This run uses the IHP SG13G2 PDK with a modified .lib file. The gates' delay, capacitance and power values were changed, so the results differ from those of the original IHP SG13G2. The other PDK files (.lef, .gds, wire RC) are unchanged.

===== config.mk =====
export PLATFORM = ihp-sg13g2
export DESIGN_NAME = stream_mux_n
export DESIGN_NICKNAME = d
export VERILOG_FILES = /design/src/rtl/stream_mux_n.sv
export SDC_FILE = /design/constraint.sdc
export NUM_CORES = 1
export LEC_CHECK = 0
export BUFFER_PORTS_ARGS = -buffer_cell sg13g2_buf_2
export CORE_ASPECT_RATIO = 1.5
export CORE_MARGIN = 18
export CORE_UTILIZATION = 35
export CTS_BUF_LIST = sg13g2_buf_8
export DETAILED_ROUTE_END_ITERATION = 10
export LIB_FILES = /design/modified/sg13g2_stdcell_typ_1p20V_25C.lib
export PLACE_DENSITY = 0.68
export SLEW_MARGIN = 10
export SYNTH_ARGS = -nofsm -noshare
export SYNTH_HDL_FRONTEND = slang
export SYNTH_SLANG_ARGS = --single-unit

===== constraint.sdc =====
create_clock -name clk -period 2.1 [get_ports clk]
set_input_delay 0.21 -clock clk [delete_from_list [all_inputs] [get_ports clk]]
set_output_delay 0.21 -clock clk [all_outputs]
set_load 0.02 [all_outputs]

===== src/rtl/stream_mux_n.sv =====
// stream_mux_n: parametrised N:1 stream multiplexer with a single registered
// output stage and valid/ready handshake on every port.
// Optional feature: define MUX_RR_EN to add the rr_mode port and a
// round-robin pointer; without it the mux is fixed-select only.
module stream_mux_n #(
  parameter int WIDTH = 32,
  parameter int N     = 4,
  localparam int SELW = $clog2(N)
) (
  input  logic               clk,
  input  logic               rst_n,
  input  logic [N*WIDTH-1:0] in_data,
  input  logic [N-1:0]       in_valid,
  output logic [N-1:0]       in_ready,
  input  logic [SELW-1:0]    sel,
  output logic [WIDTH-1:0]   out_data,
  output logic               out_valid,
  input  logic               out_ready,
  output logic [SELW-1:0]    out_ch
`ifdef MUX_RR_EN
  ,
  input  logic               rr_mode
`endif
);

  logic             can_load;
  logic             chan_ok;
  logic             chan_valid;
  logic             xfer;
  logic [SELW-1:0]  chan;
  logic [WIDTH-1:0] chan_data;

  assign can_load = !out_valid || out_ready;

`ifdef MUX_RR_EN
  // Pointer resets to the last channel so channel 0 wins first.
  localparam logic [SELW-1:0] PTR_RST = SELW'(N - 1);

  logic [SELW-1:0] ptr;
  logic [SELW-1:0] rr_chan;
  int              rr_idx;
  logic            rr_found;

  // Round-robin search: first valid channel after ptr, wrapping modulo N.
  always_comb begin
    rr_chan  = SELW'((int'(ptr) + 1) % N);
    rr_found = 1'b0;
    rr_idx   = 0;
    for (int k = 1; k <= N; k++) begin
      rr_idx = (int'(ptr) + k) % N;
      if (!rr_found && in_valid[rr_idx]) begin
        rr_chan  = SELW'(rr_idx);
        rr_found = 1'b1;
      end
    end
  end

  assign chan = rr_mode ? rr_chan : sel;

  // Pointer advances to the channel that actually transferred.
  always_ff @(posedge clk or negedge rst_n) begin
    if (!rst_n) begin
      ptr <= PTR_RST;
    end else if (xfer) begin
      ptr <= chan;
    end
  end
`else
  assign chan = sel;
`endif

  // Decode the chosen channel; a select beyond N-1 matches nothing.
  always_comb begin
    chan_ok    = 1'b0;
    chan_valid = 1'b0;
    chan_data  = '0;
    for (int i = 0; i < N; i++) begin
      if (SELW'(i) == chan) begin
        chan_ok    = 1'b1;
        chan_valid = in_valid[i];
        chan_data  = in_data[i*WIDTH +: WIDTH];
      end
    end
  end

  // Only the chosen channel sees ready, and only when the output can take a word.
  // Ready is also held low while reset is asserted.
  always_comb begin
    in_ready = '0;
    for (int i = 0; i < N; i++) begin
      in_ready[i] = rst_n && can_load && chan_ok && (SELW'(i) == chan);
    end
  end

  assign xfer = can_load && chan_ok && chan_valid;

  // Output register: load on transfer, otherwise clear valid once taken.
  always_ff @(posedge clk or negedge rst_n) begin
    if (!rst_n) begin
      out_valid <= 1'b0;
      out_data  <= '0;
      out_ch    <= '0;
    end else if (xfer) begin
      out_valid <= 1'b1;
      out_data  <= chan_data;
      out_ch    <= chan;
    end else if (out_ready) begin
      out_valid <= 1'b0;
    end
  end

endmodule

===== ihp-sg13g2_excerpts/config.mk =====
# Excerpt of ihp-sg13g2/config.mk
# A value set with ?= is a default, which the design's own settings replace.
export DONT_USE_CELLS += \
sg13g2_lgcp_1 \
sg13g2_sighold \
sg13g2_slgcp_1 \
sg13g2_dfrbp_2
export IO_PLACER_V ?= Metal2
export IO_PLACER_H ?= Metal3
export CORE_MARGIN ?= 17.5
export PLACE_DENSITY ?= 0.65
export MIN_ROUTING_LAYER    ?= Metal2
export MAX_ROUTING_LAYER    ?= Metal5

===== ihp-sg13g2_excerpts/tech.lef =====
# Excerpt of ihp-sg13g2/lef/sg13g2_tech.lef
LAYER Metal2
  TYPE ROUTING ;
  DIRECTION VERTICAL ;
  PITCH 0.48 ;
  WIDTH 0.20 ;
END Metal2
LAYER Metal3
  TYPE ROUTING ;
  DIRECTION HORIZONTAL ;
  PITCH 0.42 ;
  WIDTH 0.20 ;
END Metal3
LAYER Metal4
  TYPE ROUTING ;
  DIRECTION VERTICAL ;
  PITCH 0.48 ;
  WIDTH 0.20 ;
END Metal4
LAYER Metal5
  TYPE ROUTING ;
  DIRECTION HORIZONTAL ;
  PITCH 0.42 ;
  WIDTH 0.20 ;
END Metal5
# Excerpt of ihp-sg13g2/lef/sg13g2_stdcell.lef
SITE CoreSite
  CLASS CORE ;
  SIZE 0.48 BY 3.78 ;
END CoreSite

===== ihp-sg13g2_excerpts/setRC.tcl =====
# Excerpt of ihp-sg13g2/setRC.tcl
# kohm/um and pF/um, for estimates until the routed wires are extracted.
set_layer_rc -layer Metal2 -resistance 2.53519E-03 -capacitance 1.69121E-04
set_layer_rc -layer Metal3 -resistance 1.54329E-03 -capacitance 1.82832E-04
set_layer_rc -layer Metal4 -resistance 6.31424E-04 -capacitance 1.66454E-04
set_layer_rc -layer Metal5 -resistance 6.84051E-04 -capacitance 8.57431E-05
set_wire_rc -signal -resistance 2.07259E-03 -capacitance 1.73072E-04
set_wire_rc -clock -resistance 2.48603E-03 -capacitance 1.44812E-04

===== ihp-sg13g2_excerpts/modified/cells.lib =====
/* modified .lib: these are not the original PDK's values */
/* Excerpt of the modified library that the flow read. Cells: for some kinds of gate, the type with
   the most instances after synthesis (run 1). It also covers part of the worst setup path after
   layout (run 1). Some of that path's arcs have their delay table, with only the index points near
   the path's slews and loads. Of an arc's conditions, only those that set its delay on the path are
   kept. Further tables are examples, with their first few index points only. Other cells,
   attributes and tables are omitted. */
/* /design/modified/sg13g2_stdcell_typ_1p20V_25C.lib (modified) */
library (sg13g2_stdcell_typ_1p20V_25C) {
  delay_model : table_lookup;
  capacitive_load_unit (1,pf);
  leakage_power_unit : "1pW";
  time_unit : "1ns";
  voltage_unit : "1V";
  nom_voltage : 1.2;
  power_lut_template (POWER_7x7ds1) {
    variable_1 : input_transition_time;
    variable_2 : total_output_net_capacitance;
  }
  lu_table_template (TIMING_DELAY_7x7ds1) {
    variable_1 : input_net_transition;
    variable_2 : total_output_net_capacitance;
  }
  power_lut_template (passive_POWER_7x1ds1) {
    variable_1 : input_transition_time;
  }
  cell (sg13g2_buf_1) {
    area : 7.2576;
    pin (X) {
      direction : "output";
      function : "A";
      timing () {
        related_pin : "A";
        timing_sense : positive_unate;
        timing_type : combinational;
        cell_rise (TIMING_DELAY_7x7ds1) {
          index_1 ("0.0186, 0.0966, 0.174, 0.3294");
          index_2 ("0.039, 0.0648");
          values ( \
            "0.130291, 0.189272", \
            "0.158157, 0.217046", \
            "0.175761, 0.234749", \
            "0.201873, 0.260594" \
          );
        }
      }
    }
    pin (A) {
      direction : "input";
      capacitance : 0.00248973;
    }
  }
  cell (sg13g2_buf_16) {
    area : 45.36;
    cell_leakage_power : 1593.2;
    pin (X) {
      direction : "output";
      function : "A";
      internal_power () {
        related_pin : "A";
        rise_power (POWER_7x7ds1) {
          index_1 ("0.0186, 0.0966");
          index_2 ("0.001, 0.3744, 0.624");
          values ( \
            "0.0988841, 0.110042, 0.110785", \
            "0.0973292, 0.105073, 0.107644" \
          );
        }
      }
    }
    pin (A) {
      direction : "input";
      capacitance : 0.0187549;
    }
  }
  cell (sg13g2_buf_2) {
    area : 9.072;
    pin (X) {
      direction : "output";
      function : "A";
      timing () {
        related_pin : "A";
        timing_sense : positive_unate;
        timing_type : combinational;
        cell_rise (TIMING_DELAY_7x7ds1) {
          index_1 ("0.0186, 0.0966");
          index_2 ("0.001, 0.0468");
          values ( \
            "0.045976, 0.103486", \
            "0.0766769, 0.135073" \
          );
        }
      }
    }
    pin (A) {
      direction : "input";
      capacitance : 0.00288119;
    }
  }
  cell (sg13g2_dfrbpq_1) {
    area : 48.9888;
    cell_leakage_power : 372.677;
    pin (Q) {
      direction : "output";
      function : "IQ";
      timing () {
        related_pin : "CLK";
        timing_sense : non_unate;
        timing_type : rising_edge;
        cell_rise (TIMING_DELAY_7x7ds1) {
          index_1 ("0.0186, 0.0966");
          index_2 ("0.001, 0.0234");
          values ( \
            "0.135991, 0.192754", \
            "0.168678, 0.225941" \
          );
        }
      }
    }
    pin (CLK) {
      direction : "input";
      capacitance : 0.00271429;
      internal_power () {
        rise_power (passive_POWER_7x1ds1) {
          index_1 ("0.0186, 0.0966, 0.174");
          values ( \
            "0.0107154, 0.0103407, 0.0103663" \
          );
        }
      }
    }
    pin (D) {
      direction : "input";
      capacitance : 0.00139123;
    }
    pin (RESET_B) {
      direction : "input";
      capacitance : 0.00498493;
    }
    ff (IQ,IQN) {
      clear : "RESET_B'";
      clocked_on : "CLK";
      next_state : "D";
    }
  }
  cell (sg13g2_inv_1) {
    area : 5.4432;
    cell_leakage_power : 57.3329;
    pin (Y) {
      direction : "output";
      function : "!(A)";
      timing () {
        related_pin : "A";
        timing_sense : negative_unate;
        timing_type : combinational;
        cell_rise (TIMING_DELAY_7x7ds1) {
          index_1 ("0.0186, 0.0966, 0.174");
          index_2 ("0.001, 0.0234");
          values ( \
            "0.0121332, 0.0500892", \
            "0.0235017, 0.0751536", \
            "0.029181, 0.0950077" \
          );
        }
      }
    }
    pin (A) {
      direction : "input";
      capacitance : 0.00237998;
    }
  }
  cell (sg13g2_mux2_1) {
    area : 18.144;
    cell_leakage_power : 206.925;
    pin (X) {
      direction : "output";
      function : "(!S*A0)+(S*A1)";
      timing () {
        related_pin : "A1";
        timing_sense : positive_unate;
        timing_type : combinational;
        cell_fall (TIMING_DELAY_7x7ds1) {
          index_1 ("0.0186, 0.0966");
          index_2 ("0.001, 0.0234");
          values ( \
            "0.0940837, 0.166615", \
            "0.124815, 0.198304" \
          );
        }
      }
      internal_power () {
        related_pin : "S";
        rise_power (POWER_7x7ds1) {
          index_1 ("0.0186, 0.0966");
          index_2 ("0.001, 0.0234");
          values ( \
            "0.0162474, 0.0169287", \
            "0.0160839, 0.0167306" \
          );
        }
      }
    }
    pin (A0) {
      direction : "input";
      capacitance : 0.00275274;
    }
    pin (A1) {
      direction : "input";
      capacitance : 0.00285576;
    }
    pin (S) {
      direction : "input";
      capacitance : 0.00499981;
    }
  }
  cell (sg13g2_mux4_1) {
    area : 38.1024;
    pin (X) {
      direction : "output";
      function : "(A0*(!S0*!S1))+(A1*(S0*!S1))+(A2*(!S0*S1))+(A3*(S0*S1))";
      timing () {
        related_pin : "S1";
        timing_sense : negative_unate;
        timing_type : combinational;
        when : "(A1 * !A3 * S0)";
        cell_fall (TIMING_DELAY_7x7ds1) {
          index_1 ("0.174, 0.3294");
          index_2 ("0.001, 0.0234, 0.039");
          values ( \
            "0.158777, 0.234584, 0.272494", \
            "0.187651, 0.263521, 0.301386" \
          );
        }
      }
    }
    pin (A0) {
      direction : "input";
      capacitance : 0.00275458;
    }
    pin (A1) {
      direction : "input";
      capacitance : 0.00273214;
    }
    pin (A2) {
      direction : "input";
      capacitance : 0.00275324;
    }
    pin (A3) {
      direction : "input";
      capacitance : 0.00281438;
    }
    pin (S0) {
      direction : "input";
      capacitance : 0.00816629;
    }
    pin (S1) {
      direction : "input";
      capacitance : 0.00496787;
    }
  }
  cell (sg13g2_nand3_1) {
    area : 9.072;
    cell_leakage_power : 60.1575;
    pin (Y) {
      direction : "output";
      function : "!(A*B*C)";
      timing () {
        related_pin : "A";
        timing_sense : negative_unate;
        timing_type : combinational;
        cell_rise (TIMING_DELAY_7x7ds1) {
          index_1 ("0.0186, 0.0966, 0.174");
          index_2 ("0.001, 0.0234");
          values ( \
            "0.0161397, 0.0563139", \
            "0.0310553, 0.0833918", \
            "0.0384568, 0.104909" \
          );
        }
      }
    }
    pin (A) {
      direction : "input";
      capacitance : 0.00270698;
    }
    pin (B) {
      direction : "input";
      capacitance : 0.00282892;
    }
    pin (C) {
      direction : "input";
      capacitance : 0.00280042;
    }
  }
  cell (sg13g2_nor2_1) {
    area : 7.2576;
    cell_leakage_power : 68.8265;
    pin (Y) {
      direction : "output";
      function : "!(A+B)";
      timing () {
        related_pin : "A";
        timing_sense : negative_unate;
        timing_type : combinational;
        cell_rise (TIMING_DELAY_7x7ds1) {
          index_1 ("0.0186, 0.0966");
          index_2 ("0.001, 0.0234, 0.039");
          values ( \
            "0.0373336, 0.153896, 0.233799", \
            "0.0583934, 0.181596, 0.261768" \
          );
        }
      }
    }
    pin (A) {
      direction : "input";
      capacitance : 0.00307109;
    }
    pin (B) {
      direction : "input";
      capacitance : 0.00294825;
    }
  }
  cell (sg13g2_o21ai_1) {
    area : 9.072;
    cell_leakage_power : 149.435;
    pin (Y) {
      direction : "output";
      function : "!((A1+A2)*B1)";
      timing () {
        related_pin : "A1";
        timing_sense : negative_unate;
        timing_type : combinational;
        cell_rise (TIMING_DELAY_7x7ds1) {
          index_1 ("0.0186, 0.0966, 0.174");
          index_2 ("0.001, 0.0234");
          values ( \
            "0.0421101, 0.140885", \
            "0.0600694, 0.1613", \
            "0.0717469, 0.178772" \
          );
        }
      }
    }
    pin (A1) {
      direction : "input";
      capacitance : 0.00316926;
    }
    pin (A2) {
      direction : "input";
      capacitance : 0.00314016;
    }
    pin (B1) {
      direction : "input";
      capacitance : 0.00301705;
    }
  }
}

(results with the modified .lib)
==> The excerpt's cells in the synthesized netlist (run 1) <==
{ "synth_cell_usage": {"columns": ["lib_cell", "count", "total_area_um2"], "rows": [
  ["dfrbpq_1", 35, 1714.6],
  ["mux2_1", 35, 635.0],
  ["mux4_1", 32, 1219.3],
  ["buf_16", 4, 181.4],
  ["nor2_1", 4, 29.0],
  ["nand3_1", 3, 27.2],
  ["buf_1", 3, 21.8],
  ["inv_1", 2, 10.9],
  ["buf_2", 1, 9.1],
  ["o21ai_1", 1, 9.1],
  ["types not in the excerpt (6)", 11, 141.5],
  ["total", 131, 3998.9]
]} }

==> Slew, load and delay along the final worst setup path (run 1) <==
Loads are pin plus wire capacitance. Wire resistance can move a delay away from a plain table lookup.
{ "layout_launch": {"path_type": "input -> register", "input_arrival_ns": 0.2100} }
{ "layout_path_arcs": {"columns": ["lib_cell", "arc", "edge_in_out", "wire_delay_in_ns", "input_transition_ns", "fanout", "load_pF", "arc_delay_ns", "out_arrival_ns"], "rows": [
  ["buf_2", "A->X", "rise->rise", 0.0000, 0.0001, 3, 0.0150, 0.0562, 0.2662],
  ["buf_1", "A->X", "rise->rise", 0.0001, 0.0330, 8, 0.0548, 0.1710, 0.4374],
  ["buf_1", "A->X", "rise->rise", 0.0002, 0.1868, 8, 0.0547, 0.2130, 0.6505],
  ["buf_1", "A->X", "rise->rise", 0.0014, 0.1865, 8, 0.0483, 0.1987, 0.8506],
  ["buf_1", "A->X", "rise->rise", 0.0009, 0.1656, 8, 0.0536, 0.2064, 1.0580],
  ["mux4_1", "S1->X", "rise->fall", 0.0014, 0.1828, 1, 0.0039, 0.1701, 1.2294],
  ["mux2_1", "A1->X", "fall->fall", 0.0000, 0.0447, 1, 0.0030, 0.1109, 1.3403]
]} }
{ "layout_path_end": {"t_arrival_ns": 1.3403, "required_ns": 2.1340, "setup_slack_ns": 0.7937} }

(results with the modified .lib)
==> key figures, run 1 <==
Finish
  – Register area: 0.00171 mm^2
  – Most common cell after layout, fill and taps aside: buf_2
  – Area Growth Syn to Fin: 41.9%
  – Area of the multi-input gates: 0.00198 mm^2
  – Design area: roughly 0.0057 mm^2
  – Final antenna diode count: 0
  – Nets@finish: between 400 and 500
  – Share of cells above drive strength 1: 56.9%
  – Filler Cells Inserted: 636
  – Most frequent cells in the layout: buf_2, mux2_1, dfrbpq_1, mux4_1, buf_1

Detailed routing
  – Post-route DRC violation count: 0
  – Drt total wl: 11.3 mm
  – Routed len/inst: approximately 34 um
  – DR vias: between 1500 and 2000
  – DR pass1 iterations: 4
  – Antenna viol nets, final: 0
  – Routed vias/inst: approximately 5.5
  – First-iteration detailed-routing DRC count: 81

Timing
  – Min cycle time layout: 1310 ps
  – Final Hold Violating Endpoints: 0
  – Unrepaired setup endpoints after global routing: no
  – # setup viols final: 0
  – Worst Tran Pin Value: 323 ps
  – Slew margin rel.: between 80% and 90%
  – Clock skew: approximately 1.3 ps
  – Pins over their slew limit: 0
  – Setup TNS: 0 ps
  – Tcrit/Tclk final: 62.2%
  – Pins over their fanout limit: 0
  – Fmax: between 0.7 and 0.8 GHz

Global routing
  – Number of global-route vias before repair: 2038
  – Initial antenna violation count: 0
  – Largest net degree at the start of global routing: 9
  – First-pass GRT wire length: approximately 16 mm
  – Total track usage: 7.49%
  – Overflow after GRT: 0

Yosys
  – Dominant cells by area after synthesis: dfrbpq_1, mux4_1, mux2_1
  – Count of cell types in the netlist: 16
  – Synth area leader: dfrbpq_1
  – Cells after synthesis: between 100 and 150
  – Syn nets: around 270
  – Avg Inst Size Synth: 30.5 um^2
  – Sequential area share after synthesis: 42.9%
  – Seq cells post-synth: 35
  – Syn Std Cell Area: roughly 0.004 mm^2
  – Post-synth top area share: between 40% and 50%
  – Synth warn: 1

Clock tree
  – Hold-fix buffers at CTS: 0
  – Clk buf depth: 2
  – Setup Fix Bufs, Post-CTS: 0
  – Clock-pin slew on the worst setup and hold paths: ~20 ps
  – CTS tree: done
  – Clock sink count: 35
  – Post-CTS sizing: 0
  – Total CTS buffers: 9
  – H-tree lvl count: 3
  – Clock Latency Late Sink: roughly 140 ps
  – Root Buffer: buf_8

Setup path
  – CP Data Required Time: roughly 2100 ps
  – CP max-delay cell: buf_1
  – Register-to-Register Path Depth: 6
  – Crit-path cells: buf_2 > buf_1 > buf_1 > buf_1 > buf_1 > mux4_1 > mux2_1
  – Worst path max stage delay: 210 ps
  – Reg-to-Reg End: out_data[20]
  – Reg2Reg Setup Slack: between 1000 and 1500 ps
  – CP startpoint kind: input pin
  – Critical path type: in -> reg
  – FF-to-FF Start: out_valid
  – Most common cell on crit path: buf_1
  – Crit Path Max Fanout: 8
  – CP Capture Point: out_data[21]
  – Worst Setup End Kind: flip-flop
  – Start point of the critical path: sel[1]
  – Crit path DAT: 1340 ps

Power
  – PwrDens: approximately 450 mW/mm^2
  – Worst VDD drop: between 3 and 4 mV
  – Lkg Pwr: between 400 and 500 nW

Placement
  – I/O Buffers: roughly 180
  – RD Place Congestion: 0.609
  – Post-DP HPWL: around 10 mm
  – Area after DPL: 0.00544 mm^2

Hold path
  – Worst min path class: reg -> reg

Floorplan
  – IO Count: approximately 180
  – Initial core utilization: 35.8%
  – Cell row count: 34
  – # Taps: 0
  – Die height: approximately 170 um
  – Die width: roughly 120 um
  – Die Area: approximately 0.02 mm^2
  – Core area: ~0.011 mm^2

Run status
  – Status: complete, no violations

Flow run
  – Max-Cap Viols: 0
## registers in the layout, indices dropped and copies added, names as in the netlist
| signal | count |
|---|---|
| out_data | 32 |
| out_ch | 2 |
| out_valid | 1 |
## cells by family after synthesis
logic type	synth area share [%]
AO/OA/AOI/OAI	0.227
buffers and inverters	7.49
flip-flops	42.9
AND/OR/NAND/NOR	3.04
multiplexers	46.4
## synth_stat cells, drive strengths merged
library cell / instances
dfrbpq: 35
mux2: 35
mux4: 32
buf: 12
nand2: 4
nor2: 4
nand3: 3
inv: 2
nor3: 2
nand2b: 1
o21ai: 1
## layout make-up
cell class / count / area share [%]
multi-input cells: 82 / 35.0
repair buffers: 194 / 30.4
flip-flops and latches: 35 / 30.2
clock buffers: 9 / 3.74
clock inverters: 5 / 0.480
inverters: 2 / 0.192
## power breakdown
group / total [mW] / internal (mW) / switching [mW]
combinational: 0.775 / 0.512 / 0.263
clock: 0.622 / 0.432 / 0.189
sequential: 1.14 / 1.08 / 0.0560
## through the flow
stage	total power [mW]	hold WS [ps]	cells	setup slack (ps)	utilization [%]
3_3_place_gp	1.92	216	313	665	48.7
2_1_floorplan	1.63	254	131	1240	-
3_5_place_dp	1.93	219	313	634	48.7
6_report	2.54	221	327	794	50.8
4_1_cts	2.56	221	327	787	50.8
5_1_grt	2.63	223	327	707	50.8
## metal layers
layer / global-route usage (%) / routed length, um / vias up
Metal2: 22.5 / 7170 / 803
Metal3: 9.12 / 3950 / 20
Metal1: - / - / 978
Metal4: 0.181 / 145 / 0
Metal5: 0 / 0 / -
## worst min path at each step
stage | start | to | slack (ps) | cells after the start
finish | out_ch[0] | out_ch[0] | 220 | 2
CTS | out_ready | out_valid | 220 | 3
detailed placement | out_ch[0] | out_ch[0] | 220 | 2
floorplan | out_ch[0] | out_ch[0] | 250 | 2
global route | out_ready | out_valid | 220 | 3
global placement | out_ch[0] | out_ch[0] | 220 | 2
## critical path, delay by kind of cell
kind	cells	cell delay, ps
mux	2	280
buf+inv	5	850
(Power assumes the default switching activity.)
==> run 2, diff against run 1 <==
--- a/config.mk
+++ b/config.mk
@@ -12,7 +12,7 @@
 export CTS_BUF_LIST = sg13g2_buf_8
 export DETAILED_ROUTE_END_ITERATION = 10
 export LIB_FILES = /design/modified/sg13g2_stdcell_typ_1p20V_25C.lib
-export PLACE_DENSITY = 0.68
+export PLACE_DENSITY = 0.71
 export SLEW_MARGIN = 10
 export SYNTH_ARGS = -nofsm -noshare
 export SYNTH_HDL_FRONTEND = slang
==> constraint.sdc (replaced) <==
create_clock -name clk -period 1.2 [get_ports clk]
set_input_delay 0.12 -clock clk [delete_from_list [all_inputs] [get_ports clk]]
set_output_delay 0.12 -clock clk [all_outputs]
set_load 0.02 [all_outputs]
(results with the modified .lib)
==> run 2 against run 1 <==
Combinational power up 78%; sequential power up 75%; clock power up 74%; global-route usage up 0.088 points.
==> key figures, run 2 (synthesis results as in run 1) <==
Timing
  – Pins over their slew limit: 0 (unchanged)
  – Fmax: about 1.1 GHz
  – Final Hold Violating Endpoints: 0 (unchanged)
  – Pins over their fanout limit: 0 (unchanged)
  – Min cycle time layout: between 900 and 1000 ps
  – Tcrit/Tclk final: roughly 78%
  – Fin worst setup slack: 264 ps (was 794 ps)
  – # setup viols final: 0 (unchanged)
  – Unrepaired setup endpoints after global routing: no (unchanged)
  – Clock skew: 2.04 ps (was 1.31 ps)
  – Slew margin rel.: 90.7% (was 87.1%)
  – Setup TNS: 0 ps (unchanged)
  – Worst Tran Pin Value: 232 ps (was 323 ps)

Setup path
  – CP Capture Point: out_data[17] (was out_data[21])
  – Crit path DAT: 970 ps (was 1340 ps)
  – Start point of the critical path: sel[0] (was sel[1])
  – Critical path type: in -> reg (unchanged)
  – Reg-to-Reg End: out_ch[1] (was out_data[20])
  – FF-to-FF Start: out_valid (unchanged)
  – Worst Setup End Kind: flip-flop (unchanged)
  – CP startpoint kind: input pin (unchanged)
  – Crit Path Max Fanout: 8 (unchanged)
  – CP Data Required Time: 1240 ps (was 2130 ps)
  – Register-to-Register Path Depth: 5 (was 6)
  – Reg2Reg Setup Slack: 370 ps (was 1090 ps)

Clock tree
  – Clock-pin slew on the worst setup and hold paths: 20 ps (about the same)
  – Hold-fix buffers at CTS: 0 (unchanged)
  – Post-CTS sizing: 0 (unchanged)
  – Root Buffer: buf_8 (unchanged)
  – CTS tree: done (unchanged)
  – Clk buf depth: 2 (unchanged)
  – Setup Fix Bufs, Post-CTS: 0 (unchanged)
  – Clock sink count: 35 (unchanged)
  – H-tree lvl count: 3 (unchanged)
  – Clock Latency Late Sink: 140 ps (about the same)
  – Total CTS buffers: 9 (unchanged)

Placement
  – Post-DP HPWL: 10.0 mm (was 9.96 mm)
  – I/O Buffers: 175 (unchanged)
  – RD Place Congestion: 0.620 (was 0.609)
  – Worst slack, placed: 104 ps (was 634 ps)

Finish
  – Largest register by flop count: out_data (unchanged)
  – Most common cell after layout, fill and taps aside: buf_2 (unchanged)
  – Share of cells above drive strength 1: 57.0% (was 56.9%)
  – Top Registers: out_data x32, out_ch x2, out_valid x1 (unchanged)
  – Final antenna diode count: 0 (unchanged)
  – Nets@finish: 469 (was 461)
  – Area Growth Syn to Fin: 44.0% (was 41.9%)
  – Max reg flops: 32 (unchanged)
  – Most frequent cells in the layout: buf_2, mux2_1, dfrbpq_1, mux4_1, buf_1 (unchanged)

Flow run
  – Max-Cap Viols: 0 (unchanged)

Floorplan
  – Die width: 123 um (unchanged)
  – Initial core utilization: 35.8% (unchanged)
  – # Taps: 0 (unchanged)
  – IO Count: 176 (unchanged)
  – Cell row count: 34 (unchanged)
  – Core area: 0.0112 mm^2 (unchanged)
  – Die Area: 0.0206 mm^2 (unchanged)
  – Die height: 167 um (unchanged)

Hold path
  – Worst min path class: in -> reg (was reg -> reg)
  – Worst hold stages: 3 (was 2)

Detailed routing
  – First-iteration detailed-routing DRC count: 92 (was 81)
  – Routed len/inst: 34.2 um (was 34.4 um)
  – DR pass1 iterations: 4 (unchanged)
  – Drt total wl: 11.5 mm (was 11.3 mm)
  – Routed vias/inst: 5.44 (was 5.51)
  – Post-route DRC violation count: 0 (unchanged)
  – DR vias: 1822 (was 1801)
  – Antenna viol nets, final: 0 (unchanged)

Global routing
  – Largest net degree at the start of global routing: 9 (unchanged)
  – Initial antenna violation count: 0 (unchanged)
  – Overflow after GRT: 0 (unchanged)
  – Number of global-route vias before repair: 2076 (was 2038)
  – First-pass GRT wire length: 16.4 mm (about the same)
  – Total track usage: 7.58% (was 7.49%)

Power
  – PwrDens: 774 mW/mm^2 (was 447 mW/mm^2)
  – Lkg Pwr: 478 nW (was 481 nW)
  – Worst VDD drop: 5.72 mV (was 3.71 mV)

Run status
  – Status: complete, no violations (unchanged)
## run 2: final cells by class
cell class              instances  area, um^2
clock buffers                   9         212
clock inverters                 5        27.2
fillers                       623        5410
inverters                       2        10.9
multi-input cells              82        1980
flip-flops and latches         35        1710
repair buffers                202        1810
## run 2: worst min path at each step
stage          slack (ps)       from        end
2_1_floorplan         200      rst_n  out_ch[0]
3_3_place_gp          220  out_ch[0]  out_ch[0]
3_5_place_dp          220  out_ch[0]  out_ch[0]
4_1_cts               130     sel[0]  out_ch[0]
5_1_grt               130  out_ready  out_valid
6_report              130     sel[0]  out_ch[0]
## run 2: power by group
part | switching, mW | internal (mW) | total (mW)
Sequential | 0.0990 | 1.90 | 2.00
Combinational | 0.473 | 0.906 | 1.38
Clock | 0.325 | 0.756 | 1.08
## run 2: layer usage
layer	share of wire, %	GRT usage, %	vias to the layer above	wire length [um]
Metal5	0	0	-	0
Metal4	0.40	0	0	46
Metal3	41	10.8	14	4670
Metal2	59	20.8	821	6740
Metal1	-	-	987	-
## run 2: metrics by stage
stage	total power [mW]	area, um^2	hold WS, ps	utilization (%)	std cells
4_1_cts	4.49	5760	129	51.6	335
3_5_place_dp	3.39	5520	221	49.4	321
3_3_place_gp	3.38	5510	221	49.4	320
2_1_floorplan	2.86	4000	204	-	131
6_report	4.46	5760	135	51.6	335
5_1_grt	4.62	5760	130	51.6	335
## run 2: critical path: stages
cell and delay, ps:
buf_2 60, buf_8 60, buf_1 150, buf_1 190, mux4_1 270, mux2_1 110
==> run 3, diff against run 2 <==
--- a/config.mk
+++ b/config.mk
@@ -12,7 +12,7 @@
 export CTS_BUF_LIST = sg13g2_buf_8
 export DETAILED_ROUTE_END_ITERATION = 10
 export LIB_FILES = /design/modified/sg13g2_stdcell_typ_1p20V_25C.lib
-export PLACE_DENSITY = 0.71
+export PLACE_DENSITY = 0.68
 export SLEW_MARGIN = 10
 export SYNTH_ARGS = -nofsm -noshare
 export SYNTH_HDL_FRONTEND = slang
==> constraint.sdc (replaced) <==
create_clock -name clk -period 0.93 [get_ports clk]
set_input_delay 0.093 -clock clk [delete_from_list [all_inputs] [get_ports clk]]
set_output_delay 0.093 -clock clk [all_outputs]
set_load 0.02 [all_outputs]
(results with the modified .lib)
==> run 3 against run 2 <==
Sequential power grew 29%; register-to-register slack worse by 180 ps; via count is 2.3% lower; critical path depth decreased by 1; clock skew is essentially flat; largest cell class unchanged; utilization is 0.57 points higher; first-iteration DRC count fell by 24%; routed wire length is essentially flat; hold slack worse by 22 ps; sequential share of layout area decreased by 0.32 points; power increased by 29%; global-route usage stayed put.
==> key figures, run 3 (synthesis results as in run 1) <==
Timing
  – Setup TNS: 0 ps (unchanged)
  – # setup viols final: 0 (unchanged)
  – Pins over their slew limit: 0 (unchanged)
  – Min cycle time layout: 738 ps
  – Tcrit/Tclk final: 79.4%
  – Clock skew: 2.41 ps (was 2.04 ps)
  – Pins over their fanout limit: 0 (unchanged)
  – Fin worst setup slack: 192 ps (was 264 ps)
  – Unrepaired setup endpoints after global routing: no (unchanged)
  – Fmax: 1.35 GHz
  – Final Hold Violating Endpoints: 0 (unchanged)
  – Slew margin rel.: 92.2% (was 90.7%)
  – Worst Tran Pin Value: 196 ps (was 232 ps)

Detailed routing
  – Drt total wl: 11.5 mm (about the same)
  – Antenna viol nets, final: 0 (unchanged)
  – First-iteration detailed-routing DRC count: 70 (was 92)
  – DR pass1 iterations: 4 (unchanged)
  – Routed len/inst: 34.2 um (about the same)
  – Post-route DRC violation count: 0 (unchanged)
  – Routed vias/inst: 5.32 (was 5.44)
  – DR vias: 1781 (was 1822)

Placement
  – I/O Buffers: 175 (unchanged)
  – Number of cells after detailed placement: 321 (unchanged)
  – Worst slack, placed: 52.1 ps (was 104 ps)
  – Post-DP HPWL: 10.2 mm (was 10.0 mm)
  – RD Place Congestion: 0.591 (was 0.620)

Finish
  – Nets@finish: 469 (unchanged)
  – Non-Filler Instances: 335 (unchanged)
  – Most common cell after layout, fill and taps aside: buf_2 (unchanged)
  – Largest register by flop count: out_data (unchanged)
  – Final antenna diode count: 0 (unchanged)
  – Share of cells above drive strength 1: 59.4% (was 57.0%)
  – Area of the multi-input gates: 0.00198 mm^2 (unchanged)
  – Register area: 0.00171 mm^2 (unchanged)
  – Filler Cells Inserted: 625 (was 623)
  – Most frequent cells in the layout: buf_2, mux2_1, dfrbpq_1, mux4_1, buf_1 (unchanged)
  – Top Registers: out_data x32, out_ch x2, out_valid x1 (unchanged)
  – Area Growth Syn to Fin: 45.6% (was 44.0%)
  – Max reg flops: 32 (unchanged)

Clock tree
  – CTS tree: done (unchanged)
  – Root Buffer: buf_8 (unchanged)
  – Total CTS buffers: 9 (unchanged)
  – Clock-pin slew on the worst setup and hold paths: 20 ps (about the same)
  – Hold-fix buffers at CTS: 0 (unchanged)
  – H-tree lvl count: 3 (unchanged)
  – Setup Fix Bufs, Post-CTS: 0 (unchanged)
  – Post-CTS sizing: 0 (unchanged)
  – Clock Latency Late Sink: 140 ps (about the same)
  – Clock sink count: 35 (unchanged)
  – Clk buf depth: 2 (unchanged)

Global routing
  – Initial antenna violation count: 0 (unchanged)
  – Largest net degree at the start of global routing: 9 (unchanged)
  – Total track usage: 7.58% (unchanged)
  – Overflow after GRT: 0 (unchanged)
  – First-pass GRT wire length: 16.6 mm (was 16.4 mm)
  – Number of global-route vias before repair: 2032 (was 2076)

Power
  – Worst VDD drop: 7.56 mV (was 5.72 mV)
  – Switch Pwr: 1.13 mW (was 0.897 mW)
  – Sequential share of power: 44.9% (was 44.8%)
  – Lkg Pwr: 474 nW (was 478 nW)
  – PwrDens: 987 mW/mm^2 (was 774 mW/mm^2)
  – Sw frac: 19.7% (was 20.1%)
  – Internal Power: 4.61 mW (was 3.56 mW)
  – Clock share of power: 24.1% (was 24.3%)
  – Total Power: 5.75 mW (was 4.46 mW)
  – Logic gate share of total power: 31.0% (was 30.9%)

Floorplan
  – Core area: 0.0112 mm^2 (unchanged)
  – Die height: 167 um (unchanged)
  – Die Area: 0.0206 mm^2 (unchanged)
  – Die width: 123 um (unchanged)
  – Initial core utilization: 35.8% (unchanged)
  – IO Count: 176 (unchanged)
  – Cell row count: 34 (unchanged)
  – # Taps: 0 (unchanged)

Setup path
  – Reg2Reg Setup Slack: 190 ps (was 370 ps)
  – Crit path DAT: 770 ps (was 970 ps)
  – CP Data Required Time: 960 ps (was 1240 ps)
  – CP startpoint kind: flip-flop (was input pin)
  – Critical path type: reg -> reg (was in -> reg)
  – Crit Path Max Fanout: 8 (unchanged)
  – Start point of the critical path: out_valid (was sel[0])
  – FF-to-FF Start: out_valid (unchanged)
  – Worst Setup End Kind: flip-flop (unchanged)

Run status
  – Status: complete, no violations (unchanged)

Hold path
  – Hold_sp: out_ready (was sel[0])
  – Worst min path class: in -> reg (unchanged)

Flow run
  – Max-Cap Viols: 0 (unchanged)
## run 3: metrics by stage
| stage | util (%) | area, um^2 | hold slack [ps] |
|---|---|---|---|
| floorplan | - | 4000 | 177 |
| finish | 52.1 | 5820 | 113 |
| detailed placement | 50.0 | 5580 | 219 |
| global route | 52.1 | 5820 | 110 |
| CTS | 52.1 | 5820 | 104 |
| global placement | 50.0 | 5580 | 223 |
## run 3: final cells by class
class / instances / area share, %
clock buffers: 9 / 3.65
clock inverters: 5 / 0.468
multi-input cells: 82 / 34.1
repair buffers: 202 / 32.1
inverters: 2 / 0.187
flip-flops and latches: 35 / 29.5
## run 3: worst paths after layout
kind / end / cells past startpoint
worst min register to register: out_ch[0] / 2
worst max-delay path: out_data[8] / 5
worst max register to register: out_data[8] / 5
max in group asynchronous: out_data[1] / 3
worst min-delay path: out_valid / 3
min in group asynchronous: out_data[23] / 2
## run 3: power by group through the flow
stage	combinational [mW]	sequential [mW]	clock (mW)
floorplan	0.902	2.79	0
CTS	1.80	2.59	1.42
global placement	1.77	2.59	0
finish	1.78	2.58	1.38
global route	1.87	2.62	1.47
detailed placement	1.80	2.60	0
## run 3: critical path: stages, from the launching register on
cell      delay (ps)
dfrbpq_1         150
nand2b_2          30
nand3_1           70
nand2_2           80
buf_1            120
mux2_1           180
## run 3: layer usage
metal | wire, um | vias up | track usage (%)
Metal2 | 7540 | 766 | 23.4
Metal4 | 108 | 0 | 0
Metal1 | - | 989 | -
Metal5 | 0 | - | 0
Metal3 | 3820 | 26 | 8.85
